--- src/rtl/resp_chk_pkg.sv ---
// resp_checker shared types and helpers.
// FSM state encoding and a width-aware saturating add.
package resp_chk_pkg;

  typedef enum logic [1:0] {
    ST_IDLE  = 2'd0,
    ST_RUN   = 2'd1,
    ST_FLUSH = 2'd2,
    ST_DONE  = 2'd3
  } state_e;

  // Add a+b and clamp to the all-ones value of a w-bit counter.
  function automatic logic [31:0] sat_add(
    input logic [31:0] a,
    input logic [31:0] b,
    input int unsigned w
  );
    logic [32:0] s;
    logic [32:0] m;
    s = {1'b0, a} + {1'b0, b};
    m = (33'd1 << w) - 33'd1;
    return (s > m) ? m[31:0] : s[31:0];
  endfunction

endpackage

--- src/rtl/resp_chk_fifo.sv ---
// Expected-value queue, show-ahead head.
// Extra pointer MSB separates full from empty.
module resp_chk_fifo #(
  parameter int WIDTH = 8,
  parameter int DEPTH = 8,
  localparam int AW = $clog2(DEPTH)
) (
  input  logic             clk,
  input  logic             rst,
  input  logic             clear,
  input  logic             push,
  input  logic [WIDTH-1:0] din,
  input  logic             pop,
  output logic [WIDTH-1:0] dout,
  output logic             full,
  output logic             empty,
  output logic [AW:0]      count
);
  import resp_chk_pkg::*;

  localparam logic [AW:0] ONE = {{AW{1'b0}}, 1'b1};

  logic [WIDTH-1:0] mem [DEPTH];
  logic [AW:0]      wr;
  logic [AW:0]      rd;

  assign empty = (wr == rd);
  assign full  = (wr[AW] != rd[AW]) &&
                 (wr[AW-1:0] == rd[AW-1:0]);
  assign count = wr - rd;
  assign dout  = mem[rd[AW-1:0]];

  // Pointer update; clear drops every entry.
  always_ff @(posedge clk or negedge rst) begin
    if (!rst) begin
      wr <= '0;
      rd <= '0;
    end else if (clear) begin
      wr <= '0;
      rd <= '0;
    end else begin
      if (push && !full)  wr <= wr + ONE;
      if (pop  && !empty) rd <= rd + ONE;
    end
  end

  // Storage write; contents need no reset.
  always_ff @(posedge clk) begin
    if (push && !full && !clear)
      mem[wr[AW-1:0]] <= din;
  end

endmodule

--- config.mk ---
export PLATFORM = asap7
export DESIGN_NAME = resp_chk_fifo
export DESIGN_NICKNAME = d
export VERILOG_FILES = /design/src/rtl/resp_chk_pkg.sv /design/src/rtl/resp_chk_fifo.sv
export SDC_FILE = /design/constraint.sdc
export NUM_CORES = 1
export LEC_CHECK = 0
export ABC_AREA = 1
export ABC_CLOCK_PERIOD_IN_PS = 710
export BUFFER_PORTS_ARGS = -buffer_cell BUFx4_ASAP7_75t_R
export CORE_MARGIN = 1
export CORE_UTILIZATION = 50
export CORNER = TC
export DETAILED_ROUTE_END_ITERATION = 12
export HOLD_SLACK_MARGIN = 12.0
export PLACE_DENSITY_LB_ADDON = 0.1
export SLEW_MARGIN = 20
export SYNTH_ARGS = -nofsm -noshare
export SYNTH_HDL_FRONTEND = slang
export SYNTH_SLANG_ARGS = --single-unit
--- constraint.sdc ---
# times in ps, capacitances in fF
create_clock -name clk -period 710 [get_ports clk]
set_clock_uncertainty 10 [all_clocks]
set_input_delay 35.5 -clock clk [delete_from_list [all_inputs] [get_ports clk]]
set_output_delay 35.5 -clock clk [all_outputs]
set_load 0.5 [all_outputs]
--- asap7_excerpts/config.mk ---
# From asap7/config.mk (excerpt)
# A value set with ?= is a default, which the design's own settings replace.
export DONT_USE_CELLS          = *x1p*_ASAP7* *xp*_ASAP7*
export DONT_USE_CELLS          += SDF* ICG*
export PLACE_DENSITY ?= 0.60
export MIN_ROUTING_LAYER       ?= M2
export MIN_CLK_ROUTING_LAYER   ?= M4
export MAX_ROUTING_LAYER       ?= M7
--- asap7_excerpts/tech.lef ---
# From asap7/lef/asap7_tech_1x_201209.lef (excerpt)
LAYER M2
  TYPE ROUTING ;
  DIRECTION HORIZONTAL ;
  WIDTH 0.018 ;
  PITCH 0.045 0.036 ;
END M2
LAYER M3
  TYPE ROUTING ;
  DIRECTION VERTICAL ;
  PITCH 0.036 ;
  WIDTH 0.018 ;
END M3
LAYER M4
  TYPE ROUTING ;
  DIRECTION HORIZONTAL ;
  PITCH 0.048 ;
  WIDTH 0.024 ;
END M4
LAYER M5
  TYPE ROUTING ;
  DIRECTION VERTICAL ;
  PITCH 0.048 ;
  WIDTH 0.024 ;
END M5
LAYER M6
  TYPE ROUTING ;
  DIRECTION HORIZONTAL ;
  PITCH 0.064 ;
  WIDTH 0.032 ;
END M6
LAYER M7
  TYPE ROUTING ;
  DIRECTION VERTICAL ;
  PITCH 0.064 ;
  WIDTH 0.032 ;
  TYPE ROUTING ;
  DIRECTION VERTICAL ;
END M7
# From asap7/lef/asap7sc7p5t_28_R_1x_220121a.lef (excerpt)
SITE asap7sc7p5t
  CLASS CORE ;
  SIZE 0.054 BY 0.270 ;
END asap7sc7p5t
--- asap7_excerpts/setRC.tcl ---
# From asap7/setRC.tcl (excerpt)
# Resistance in kohm and capacitance in fF, per um of wire. Final timing uses extracted values instead.
set_layer_rc -layer M2 -resistance 4.62311E-02 -capacitance 1.84542E-01
set_layer_rc -layer M3 -resistance 3.63251E-02 -capacitance 1.53955E-01
set_layer_rc -layer M4 -resistance 2.03083E-02 -capacitance 1.89434E-01
set_layer_rc -layer M5 -resistance 1.93005E-02 -capacitance 1.71593E-01
set_layer_rc -layer M6 -resistance 1.18619E-02 -capacitance 1.76146E-01
set_layer_rc -layer M7 -resistance 1.25311E-02 -capacitance 1.47030E-01
set_wire_rc -signal -resistance 3.23151E-02 -capacitance 1.73323E-01
set_wire_rc -clock -resistance 5.13971E-02 -capacitance 1.44549E-01
--- asap7_excerpts/cells.lib ---
/* Excerpt of the cell library that the flow read, with its values unchanged. Cells: for some kinds
   of gate, the type with the most total area after synthesis of run 1. Some cells of the worst
   setup path after layout of run 1 are included. Some of that path's arcs have their delay table,
   in full. Where several tables fit an arc's edges, the slowest sets its delay; tables that set no
   delay on this path are left out. All files have the units and conditions of the first. Everything
   else is left out. */
/* asap7/lib/NLDM/asap7sc7p5t_AO_RVT_TT_nldm_211120.lib.gz */
library (asap7sc7p5t_AO_RVT_TT_nldm_211120) {
  delay_model : table_lookup;
  capacitive_load_unit (1,ff);
  leakage_power_unit : "1pW";
  time_unit : "1ps";
  voltage_unit : "1V";
  nom_temperature : 25;
  nom_voltage : 0.7;
  operating_conditions (PVT_0P7V_25C) {
    process : 1;
    temperature : 25;
    voltage : 0.7;
  }
  lu_table_template (delay_template_7x7_x1) {
    variable_1 : input_net_transition;
    variable_2 : total_output_net_capacitance;
  }
  cell (AO22x1_ASAP7_75t_R) {
    area : 0.13122;
    pin (Y) {
      direction : output;
      function : "(A1 * A2) + (B1 * B2)";
      timing () {
        related_pin : "A2";
        timing_sense : positive_unate;
        timing_type : combinational;
        when : "(A1 * !B1 * B2)";
        cell_fall (delay_template_7x7_x1) {
          index_1 ("5, 10, 20, 40, 80, 160, 320");
          index_2 ("0.72, 1.44, 2.88, 5.76, 11.52, 23.04, 46.08");
          values ( \
            "24.6323, 27.9206, 33.4818, 43.4016, 62.3193, 99.7358, 174.408", \
            "25.9338, 29.2303, 34.7925, 44.7076, 63.6416, 101.052, 175.727", \
            "28.4602, 31.7514, 37.3044, 47.2242, 66.1503, 103.579, 178.246", \
            "33.1199, 36.4404, 42.009, 51.9791, 70.92, 108.338, 183.011", \
            "40.1289, 43.6502, 49.4464, 59.5802, 78.6168, 116.007, 190.679", \
            "49.9659, 53.7622, 59.8426, 70.2551, 89.4454, 127.023, 201.68", \
            "64.1921, 68.4872, 75.052, 85.9262, 105.266, 142.701, 217.482" \
          );
        }
      }
    }
    pin (A1) {
      direction : input;
      capacitance : 0.373286;
    }
    pin (A2) {
      direction : input;
      capacitance : 0.408576;
    }
    pin (B1) {
      direction : input;
      capacitance : 0.396932;
    }
    pin (B2) {
      direction : input;
      capacitance : 0.423442;
    }
  }
}
/* asap7/lib/NLDM/asap7sc7p5t_INVBUF_RVT_TT_nldm_220122.lib.gz */
library (asap7sc7p5t_INVBUF_RVT_TT_nldm_211120) {
  cell (INVx1_ASAP7_75t_R) {
    area : 0.04374;
    leakage_power () {
      value : 51.1588;
    }
    pin (Y) {
      direction : output;
      function : "!A";
    }
    pin (A) {
      direction : input;
      capacitance : 0.619928;
    }
  }
}
/* asap7/lib/NLDM/asap7sc7p5t_OA_RVT_TT_nldm_211120.lib.gz */
library (asap7sc7p5t_OA_RVT_TT_nldm_211120) {
  cell (OAI21x1_ASAP7_75t_R) {
    area : 0.11664;
    leakage_power () {
      value : 140.085;
    }
    pin (Y) {
      direction : output;
      function : "(!A1 * !A2) + (!B)";
    }
    pin (A1) {
      direction : input;
      capacitance : 1.1124;
    }
    pin (A2) {
      direction : input;
      capacitance : 0.952497;
    }
    pin (B) {
      direction : input;
      capacitance : 1.25069;
    }
  }
}
/* asap7/lib/NLDM/asap7sc7p5t_SEQ_RVT_TT_nldm_220123.lib */
library (asap7sc7p5t_SEQ_RVT_TT_nldm_220123) {
  cell (DFFHQNx1_ASAP7_75t_R) {
    area : 0.2916;
    leakage_power () {
      value : 229.737;
    }
    pin (QN) {
      direction : output;
      function : "IQN";
    }
    pin (CLK) {
      direction : input;
      capacitance : 0.474736;
    }
    pin (D) {
      direction : input;
      capacitance : 0.558822;
    }
    ff (IQN,IQNN) {
      clocked_on : "CLK";
      next_state : "!D";
    }
  }
}
/* asap7/lib/NLDM/asap7sc7p5t_SIMPLE_RVT_TT_nldm_211120.lib.gz */
library (asap7sc7p5t_SIMPLE_RVT_TT_nldm_211120) {
  lu_table_template (delay_template_7x7_x1) {
    variable_1 : input_net_transition;
    variable_2 : total_output_net_capacitance;
  }
  cell (AND2x2_ASAP7_75t_R) {
    area : 0.08748;
    pin (Y) {
      direction : output;
      function : "(A * B)";
      timing () {
        related_pin : "B";
        timing_sense : positive_unate;
        timing_type : combinational;
        cell_fall (delay_template_7x7_x1) {
          index_1 ("5, 10, 20, 40, 80, 160, 320");
          index_2 ("1.44, 2.88, 5.76, 11.52, 23.04, 46.08, 92.16");
          values ( \
            "19.0076, 22.1021, 27.4, 37.0981, 55.9564, 93.4625, 168.359", \
            "20.6979, 23.8095, 29.1045, 38.8141, 57.6798, 95.1968, 170.106", \
            "24.3725, 27.4639, 32.7735, 42.4365, 61.305, 98.8263, 173.737", \
            "30.8326, 34.0313, 39.3245, 49.0644, 67.8802, 105.382, 180.273", \
            "39.9316, 43.3393, 48.9381, 58.8166, 77.7734, 115.191, 190.062", \
            "52.7046, 56.5145, 62.5248, 72.6568, 91.5942, 129.17, 203.843", \
            "70.514, 74.9035, 81.5415, 92.181, 111.274, 148.692, 223.792" \
          );
        }
      }
    }
    pin (A) {
      direction : input;
      capacitance : 0.483326;
    }
    pin (B) {
      direction : input;
      capacitance : 0.526322;
    }
  }
  cell (NAND2x1_ASAP7_75t_R) {
    area : 0.08748;
    leakage_power () {
      value : 91.2355;
    }
    pin (Y) {
      direction : output;
      function : "(!A) + (!B)";
    }
    pin (A) {
      direction : input;
      capacitance : 0.990183;
    }
    pin (B) {
      direction : input;
      capacitance : 0.990331;
    }
  }
}
======== The excerpt's cells in the synthesized netlist of run 1 ========
instances and area
  cell                           count  area of all instances (um2)
  DFFHQNx1                       64     18.662
  NAND2x1                        67     5.861
  OAI21x1                        43     5.016
  INVx1                          83     3.630
  AND2x2                         5      0.437
  AO22x1                         2      0.262
  types not in the excerpt (26)  230    28.548
  total                          494    62.417

======== Slew, load and delay along the final worst setup path of run 1 ========
Extracted parasitics: loads include the wires, and delays are computed at the effective capacitance, not at the whole load.
start of the path
  path kind ............................... register -> output
  clock arrival at the launching flip-flop .. 62.7 ps
arcs
  cell         arc        edges         wire delay to the input (ps)  slew at the input (ps)  fanout  load (fF)  arc delay (ps)
  DFFASRHQNx1  CLK -> QN  rise -> rise  0.0                           21.8                    20      17.57      130.5
  NOR2x1       A -> Y     rise -> fall  3.8                           172.7                   18      12.43      100.4
  AO22x1       A2 -> Y    fall -> fall  0.6                           124.6                   1       0.60       45.0
  OR3x1        C -> Y     fall -> fall  0.0                           12.8                    1       1.35       32.7
  AND2x2       B -> Y     fall -> fall  0.3                           18.2                    1       0.62       21.9
  BUFx4        A -> Y     fall -> fall  0.1                           7.2                     1       0.61       24.1
at the end point
  data arrival time ....................... 422.2 ps
  data required time ...................... 664.5 ps
  slack ................................... 242.3 ps

==> results.yml, run 1 <==
floorplanning:
  std_cell_rows: 41
  initial_utilization_pct: 50.7
  die_x_um: 13.2
  die_h_um: 13.2
  pin_count: 27
  dieArea_sq_um: 174
  core_sq_um: 123
global_routing:
  grt_pass1_vias: 3789
  grt_pass1_wl_mm: 2.04
  gr-total-overflow: 0
  grtUsageTotal_pct: 9.47
  grt_max_degree: 32
setup_path:
  max_stage_delay_ps: 131
  r2r_start: "rd[0]"
  r2r-end: "mem[5][0]"
  ff2ff_path_depth: 7
  crit_slowest_cell: "DFFASRHQNx1"
  start_kind: "flip-flop"
  critPathBufInv: 1
  crit_cells: 5
  critPathTopFamily: "simple AND/OR/NAND/NOR gates"
  worstSetupStartpoint: "rd[0]"
  reg2reg_slack_ps: 257
  worstPathMaxFanout: 20
  cp-end-kind: "output pin"
  cp_data_required_time_ps: 665
  crit_path_end: "dout[4]"
  critPathKind: "flip-flop to output pin"
  arrival_ps: 422
  path_cells: "NOR2x1, AO22x1, OR3x1, AND2x2, BUFx4"
finish:
  most-common-layout-cells: "INVx1 (83), NAND2x1 (67), DFFHQNx1 (64)"
  layout.nets: 541
  final_util_pct: 55.3
  layout_commonest_cell: "INVx1"
  postLayoutCellArea_sq_um: 68.1
  area_growth_syn_to_layout_pct: 9.06
  n_fill_cell: 669
  antenna_cells: 0
  drive_gt1_share_pct: 21.3
yosys:
  synthArstFlopShare_pct: 11.1
  ys_seq_elements: 72
  synth_comb_area_leader: "simple AND/OR/NAND/NOR gates"
  synth-simple-area-share_pct: 28.5
  synth_xor_area_share_pct: 1.85
  yosysSeqAreaShare_pct: 34.8
  avgSynthCellArea_sq_um: 0.126
  synth_cell_types: 32
  synthAdderAreaFrac_pct: 0.654
  synthesis.area_sq_um: 62.4
  synth_cells: 494
  yosys_warnings: 1
  synth-compound-area-share_pct: 23.4
  synth_flop_cell: "DFFHQNx1"
routing:
  drtIter0Drc: 77
  drc: 0
  antenna_violating_nets_post_route: 0
  vias: 4282
  drt_pass1_iterations: 4
  viasPerCell: 6.99
  avgRoutedWirePerCell_um: 2.14
  wl_mm: 1.31
clock_network:
  cts_setup_buffers: 0
  clkTransAtPathRegs_ps: 22
  clock_latency_ps: 63
  htreeDepth: 3
  max-clock-path-buffers: 2
  root_buffer: "BUFx4"
  cts_sinks: 72
  tritoncts: "done"
  cts.repair.resized: 0
  numCtsBuffers: 9
sta:
  rsz0062_at_grt: "false"
  tightest_slew_ps: 173
  layout_setup_ws_ps: 242
  period_needed_ps: 468
  fin_tns_setup_ps: 0
  max_freq_mhz: 2140
  final_hold_viol_count: 0
  slew_headroom_pct: 45.9
  fin_crit_sh_pct: 65.9
  report.final.slew_viol_count: 0
  setup_viol: 0
placement:
  post-place-ws_ps: 270
  io_buffers: 26
  place_area_sq_um: 65.2
  gp_congestion: 0.578
  dp_hpwl_um: 943
job:
  cap_violations: 0
worst_hold_path:
  hold_class: "input port to flip-flop"
power:
  power_w: 0.000388
  p_leak_nw: 53.5
  ir_drop_v: 0.00280
  power_density_mw_per_mm2: 5700
run_status:
  status: "completed"
where the power goes:
group / switching (W) / internal, W / total, W
combinational: 0.0000660 / 0.0000646 / 0.000131
sequential: 0.0000156 / 0.000157 / 0.000172
clock: 0.0000420 / 0.0000429 / 0.0000848
total: 0.000123 / 0.000264 / 0.000388
metrics by stage:
step                cells  hold slack (ps)
floorplan             501             4.34
global placement      582             27.8
detailed placement    582             28.2
CTS                   613             13.9
global route          613             13.6
finish                613             16.8
layer usage:
metal / vias to the layer above / routed length, um / global-route usage (%)
M1: 1652 / - / -
M2: 2358 / 517 / 22.8
M3: 248 / 642 / 18.6
M4: 24 / 123 / 2.09
M5: 0 / 25 / 2.87
M6: 0 / 0 / 0
M7: - / 0 / 0
synthesized netlist by cell type, types with 2 or more instances:
cell | count | area, sq um
NOR2x1 | 11 | 0.962
OAI21x1 | 43 | 5.02
OR3x1 | 29 | 2.54
XNOR2x1 | 2 | 0.350
AO22x1 | 2 | 0.262
OA22x2 | 7 | 1.02
INVx2 | 4 | 0.233
FAx1 | 2 | 0.408
XNOR2x2 | 4 | 0.642
OA21x2 | 17 | 1.74
AO21x1 | 33 | 2.89
INVx1 | 83 | 3.63
AND2x2 | 5 | 0.437
DFFASRHQNx1 | 8 | 3.03
BUFx2 | 20 | 1.46
BUFx3 | 3 | 0.262
AND3x1 | 3 | 0.262
NAND2x1 | 67 | 5.86
DFFHQNx1 | 64 | 18.7
AO221x1 | 14 | 2.04
BUFx6f | 5 | 0.729
NAND2x2 | 10 | 1.46
NOR2x2 | 4 | 0.583
NAND3x1 | 34 | 5.45
AOI21x1 | 13 | 1.52
area by class of cell:
type                    count  area [sq um]  area share, %
tie cells                   8         0.350          0.514
inverters                  87          3.86           5.68
multi-input cells         304          34.0           49.9
well taps                  82          2.39           3.51
clock inverters             1        0.0729          0.107
repair buffers             44          4.01           5.89
flip-flops and latches     72          21.7           31.9
clock buffers              15          1.71           2.51
kinds of logic (layout without fill, tap and decap cells):
| logic type | count (synthesis) | in the layout |
|---|---|---|
| flops | 72 | 72 |
| fa+ha+maj | 2 | 2 |
| buf+inv | 117 | 147 |
| other cells | 1 | 8 |
| compound gates | 130 | 130 |
| simple gates | 165 | 165 |
| xor+xnor | 7 | 7 |
worst min-delay path, stage by stage:
cell and delay [ps]:
BUFx2 13, BUFx4 30, OR3x1 20, NAND2x1 7
registers in the layout, indices dropped and copies added (netlist names):
| name | count |
|---|---|
| mem | 64 |
| rd | 4 |
| wr | 4 |
worst min path at each step:
stage          startpoint   endpoint  cells after the start
3_3_place_gp          rst      wr[0]                      1
5_1_grt            din[4]  mem[1][4]                      4
6_report            clear      rd[3]                      4
3_5_place_dp          rst      wr[1]                      1
4_1_cts             clear      rd[2]                      4
2_1_floorplan         rst      rd[0]                      0
what timing repair did:
| item | in CTS | in global routing |
|---|---|---|
| endpoints found under the hold margin | 53 | 0 |
| hold buffers | 15 | 0 |
| endpoints found under the setup margin | 0 | 0 |
Power figures use the tool's default switching activity.
==> run 2: changes to the inputs <==
- ABC_AREA: 1 -> 0
- ABC_CLOCK_PERIOD_IN_PS: 710 -> 420
- clock period: 710 -> 420 ps (I/O delays scaled with it)
==> run 2 against run 1 <==
Net effect:
- wire length fell by 11%
- worst hold slack better by 1.5 ps
- clock power up 66%
==> results.yml, run 2 <==
run_status:
  status: "completed"
sta:
  setup_viol: 0
  period_needed_ps: 400
  tightest_slew_ps: 139
  fin_tns_setup_ps: 0
  rsz0062_at_grt: "false"
  max_freq_mhz: 2500
  fin_crit_sh_pct: 95.3
  report.final.slew_viol_count: 0
  hold_slack_ps: 18.3
  slew_headroom_pct: 56.5
  final_hold_viol_count: 0
routing:
  antenna_violating_nets_post_route: 0
  wl_mm: 1.17
  drtIter0Drc: 142
  dr_wl_m3_um: 576
  avgRoutedWirePerCell_um: 1.98
  dr.max_layer_used: "M5"
  drt_pass1_iterations: 4
  viasPerCell: 6.92
  wirelength_m2_um: 454
  drc: 0
  wl_m4_um: 110
  vias: 4076
floorplanning:
  die_h_um: 12.4
  pin_count: 27
  core_sq_um: 106
  die_x_um: 12.4
  std_cell_rows: 38
  initial_utilization_pct: 50.8
  dieArea_sq_um: 153
clock_network:
  max-clock-path-buffers: 2
  htreeDepth: 3
  cts_setup_buffers: 0
  root_buffer: "BUFx2"
  clock_latency_ps: 66
  cts.repair.resized: 0
  hold_buffers: 38
  numCtsBuffers: 9
  clkTransAtPathRegs_ps: 38
  cts_sinks: 72
  tritoncts: "done"
yosys:
  synthArstFlopShare_pct: 11.1
  synthesis.area_sq_um: 53.8
  synth_cells: 447
  yosysSeqAreaShare_pct: 40.3
  synthTopCellsByArea: "DFFHQNx1 (35%), AO21x1 (10%), AND3x1 (7.5%)"
  ys_seq_elements: 72
  ys_top_cells_by_count: "INVx1 (75), DFFHQNx1 (64), AO21x1 (62)"
  synth.top_cell.area_share_pct: 34.7
  synth_flop_cell: "DFFHQNx1"
  synth.most_common_cell: "INVx1"
  synth_cell_types: 30
  yosys_warnings: 1
  avgSynthCellArea_sq_um: 0.120
  yosysTopAreaCell: "DFFHQNx1"
setup_path:
  crit_slowest_cell: "DFFASRHQNx1"
  path_cells: "XOR2x2, OR4x2, INVx2, BUFx4"
  ff2ff_path_depth: 5
  critPathKind: "flip-flop to output pin"
  r2r_start: "wr[1]"
  start_kind: "flip-flop"
  r2r-end: "mem[0][4]"
  worstPathMaxFanout: 31
  reg2reg_slack_ps: 55
  arrival_ps: 369
  cp-end-kind: "output pin"
  cp_data_required_time_ps: 389
  max_stage_delay_ps: 98
placement:
  io_buffers: 26
  gp_congestion: 0.551
  dp_hpwl_um: 762
global_routing:
  grt_pass1_wl_mm: 1.83
  gr-total-overflow: 0
  grtUsageTotal_pct: 9.60
  grt_pass1_vias: 3664
  grt_max_degree: 50
finish:
  area_growth_syn_to_layout_pct: 14.8
  layout.nets: 523
  most-common-layout-cells: "INVx1 (75), DFFHQNx1 (64), AO21x1 (62)"
  seqCellArea_sq_um: 21.7
  drive_gt1_share_pct: 31.4
  layout_commonest_cell: "INVx1"
  multi_input_area_sq_um: 26.4
  largest_register_ffs: 64
  antenna_cells: 0
  n_fill_cell: 597
job:
  cap_violations: 0
power:
  p_leak_nw: 54.6
  ir_drop_v: 0.00366
  power_density_mw_per_mm2: 9030
worst_hold_path:
  hold_class: "input port to asynchronous set/reset pin"
==> run 2: cell types whose count changed after synthesis, moves of 15 or more <==
| cell | before | now |
|---|---|---|
| OA21x2 | 17 | 32 |
| OAI21x1 | 43 | 1 |
| NAND3x1 | 34 | 0 |
| AND3x1 | 3 | 46 |
| NAND2x1 | 67 | 26 |
| OA211x2 | 0 | 24 |
| AO21x1 | 33 | 62 |
==> run 2: how the worst max path moves through the flow <==
| stage | startpoint | to | slack (ps) | cells past startpoint |
|---|---|---|---|---|
| after floorplan | rd[2] | mem[5][7] | 120 | 7 |
| after global placement | wr[1] | mem[1][2] | 70 | 5 |
| after detailed placement | wr[1] | mem[0][7] | 66 | 5 |
| after CTS | wr[1] | full | 17 | 4 |
| after global routing | wr[1] | full | 6 | 4 |
| final | wr[1] | full | 20 | 4 |
==> run 2: worst max-delay path, delay by kind of cell (launching register included) <==
family / cells / cell delay (ps)
xor+xnor: 1 / 45
flops: 1 / 98
simple gates: 1 / 49
buf+inv: 2 / 107
==> run 2: per-layer routing <==
metal / vias up / GRT usage (%)
M1: 1607 / -
M7: - / 0
M2: 2211 / 22.3
M6: 0 / 0
M5: 0 / 3.10
M3: 236 / 19.1
M4: 22 / 2.47
==> run 2: area by class of cell <==
type	count	area share (%)
tap	76	3.59
sequential	72	35.2
tie	8	0.567
inverter	77	5.51
clock buffer	13	2.48
multi-input combinational	270	42.7
timing repair buffer	70	9.62
clock inverter	3	0.354
==> run 2: logic make-up (layout without fill, tap and decap cells) <==
group           Yosys count  in the layout  synth area share [%]
simple gates            141            141                  24.4
compound gates          121            121                  22.0
buf+inv                 104            163                  10.5
flops                    72             72                  40.3
xor+xnor                  6              6                  1.82
fa+ha+maj                 2              2                 0.759
other cells               1              8                0.0813
==> run 2: power breakdown <==
part,internal (W),switching [W],total [W]
clock network,0.0000664,0.0000749,0.000141
registers,0.000243,0.0000177,0.000261
logic,0.0000897,0.0000649,0.000155
total,0.000400,0.000157,0.000557
==> run 2: stage by stage <==
stage / power, W / worst slack, ps / area, sq um / utilization (%) / instances
finish: 0.000557 / 19.6 / 61.7 / 58.3 / 589
global placement: 0.000417 / 69.5 / 57.1 / 54.0 / 534
floorplan: 0.000381 / 120 / 54.1 / - / 454
CTS: 0.000557 / 16.9 / 61.6 / 58.2 / 588
detailed placement: 0.000418 / 66.4 / 57.1 / 54.0 / 534
global route: 0.000574 / 6.38 / 61.7 / 58.3 / 589
==> run 3: changes to the inputs <==
- CELL_PAD_IN_SITES_DETAIL_PLACEMENT: not set -> 2
- CELL_PAD_IN_SITES_GLOBAL_PLACEMENT: not set -> 2
- CORE_UTILIZATION: 50 -> 36
==> run 3 against run 2 <==
Net effect:
- cell area down 0.26%
- sequential power about the same
- largest power group unchanged
- utilization shrank 16 points
- global-route usage decreased by 0.74 points
- sequential share of layout area rose by 0.092 points
- critical path depth unchanged
- final cell count rose by 1.0%
- combinational power about the same
- non-clock buffer count down 4
- maximum frequency rose by 0.82%
==> results.yml, run 3 (synthesis gave the netlist of run 2 again) <==
routing:
  wl_m4_um: 60
  wl_mm: 1.39
  drtIter0Drc: 102
  viasPerCell: 6.88
  drc: 0
  wirelength_m2_um: 584
  avgRoutedWirePerCell_um: 2.33
  drt_pass1_iterations: 3
  vias: 4091
  dr_wl_m3_um: 715
  antenna_violating_nets_post_route: 0
worst_hold_path:
  hold_class: "input port to flip-flop"
floorplanning:
  die_h_um: 14.2
  dieArea_sq_um: 202
  pin_count: 27
  initial_utilization_pct: 37.3
  std_cell_rows: 44
  core_sq_um: 144
  die_x_um: 14.2
clock_network:
  htreeDepth: 3
  clkTransAtPathRegs_ps: 23
  tritoncts: "done"
  clock_latency_ps: 64
  root_buffer: "BUFx4"
  cts_sinks: 72
  numCtsBuffers: 9
  cts_setup_buffers: 0
  max-clock-path-buffers: 2
sta:
  layout_setup_ws_ps: 22.8
  fin_crit_sh_pct: 94.6
  final_hold_viol_count: 0
  slew_headroom_pct: 55.6
  report.final.slew_viol_count: 0
  rsz0062_at_grt: "false"
  hold_slack_ps: 16.1
  tightest_slew_ps: 142
  max_freq_mhz: 2520
  period_needed_ps: 397
  setup_viol: 0
  fin_tns_setup_ps: 0
global_routing:
  grt.m4_usage_pct: 1.90
  grt.busiest_layer: "M2"
  use_m2_pct: 19.5
  gr-total-overflow: 0
  grtUsageTotal_pct: 8.87
  grt_max_degree: 50
  grt_use_m3_pct: 18.6
  grt_pass1_vias: 3986
  grt_pass1_wl_mm: 2.14
setup_path:
  worstPathMaxFanout: 31
  crit_slowest_cell: "DFFASRHQNx1"
  start_kind: "flip-flop"
  max_stage_delay_ps: 92
  critPathBufInv: 2
  cp-end-kind: "output pin"
  arrival_ps: 366
  critPathKind: "flip-flop to output pin"
  path_cells: "XOR2x2, OR4x2, INVx2, BUFx4"
  cp_data_required_time_ps: 389
  critPathTopFamily: "buffers and inverters"
placement:
  post-place-ws_ps: 61.6
  io_buffers: 26
  dp_hpwl_um: 934
  gp_congestion: 0.528
  place_area_sq_um: 57.6
finish:
  layout_commonest_cell: "INVx1"
  drive_gt1_share_pct: 30.6
  antenna_cells: 0
  final_util_pct: 42.6
  area_growth_syn_to_layout_pct: 14.5
  postLayoutCellArea_sq_um: 61.5
  n_fill_cell: 943
  largest_register_ffs: 64
  layout.nets: 519
  most-common-layout-cells: "INVx1 (75), DFFHQNx1 (64), AO21x1 (62)"
run_status:
  status: "completed"
power:
  p_leak_nw: 54.1
  power_density_mw_per_mm2: 8950
  ir_drop_v: 0.00164
job:
  cap_violations: 0
==> run 3: metrics by stage <==
stage / instances / total power (W)
6_report: 595 / 0.000551
4_1_cts: 592 / 0.000554
2_1_floorplan: 454 / 0.000381
3_3_place_gp: 548 / 0.000420
5_1_grt: 595 / 0.000571
3_5_place_dp: 548 / 0.000423
==> run 3: worst paths after layout <==
path                            from        end  slack (ps)  cells after the start
setup / recovery               wr[2]       full          23                      4
hold / removal                din[2]  mem[2][2]          16                      4
setup reg to reg               wr[2]  mem[2][0]          58                      5
hold reg to reg            mem[4][0]  mem[4][0]          55                      2
max in group asynchronous        rst      wr[3]         357                      6
min in group asynchronous        rst      rd[3]          25                      6
==> run 3: repair_timing <==
item	4_1_cts	5_1_grt
hold buffers	30	3
hold endpoints to repair	80	6
resized for setup	0	0
==> run 3: routing by layer <==
layer / up-vias / share of wire (%)
M7: - / 0
M6: 0 / 0
M5: 0 / 2.1
M4: 24 / 4.3
M3: 129 / 52
M2: 2341 / 42
M1: 1597 / -
==> run 3: report_power, final <==
| part | switching, W | internal, W |
|---|---|---|
| Clock | 0.0000701 | 0.0000618 |
| Sequential | 0.0000172 | 0.000244 |
| Combinational | 0.0000677 | 0.0000897 |
| Total | 0.000155 | 0.000396 |
==> run 3: worst min-delay path: stages <==
cell    delay, ps
BUFx2          15
BUFx4          30
AND3x1         18
AO21x1         17
==> run 3: area by class of cell <==
| type | instances | area, sq um | share of cell area, % |
|---|---|---|---|
| inverter | 77 | 3.40 | 5.52 |
| timing repair buffer | 66 | 5.67 | 9.22 |
| tap | 88 | 2.57 | 4.17 |
| multi-input combinational | 270 | 26.4 | 42.8 |
| tie | 8 | 0.350 | 0.569 |
| clock buffer | 14 | 1.50 | 2.44 |
| sequential | 72 | 21.7 | 35.3 |
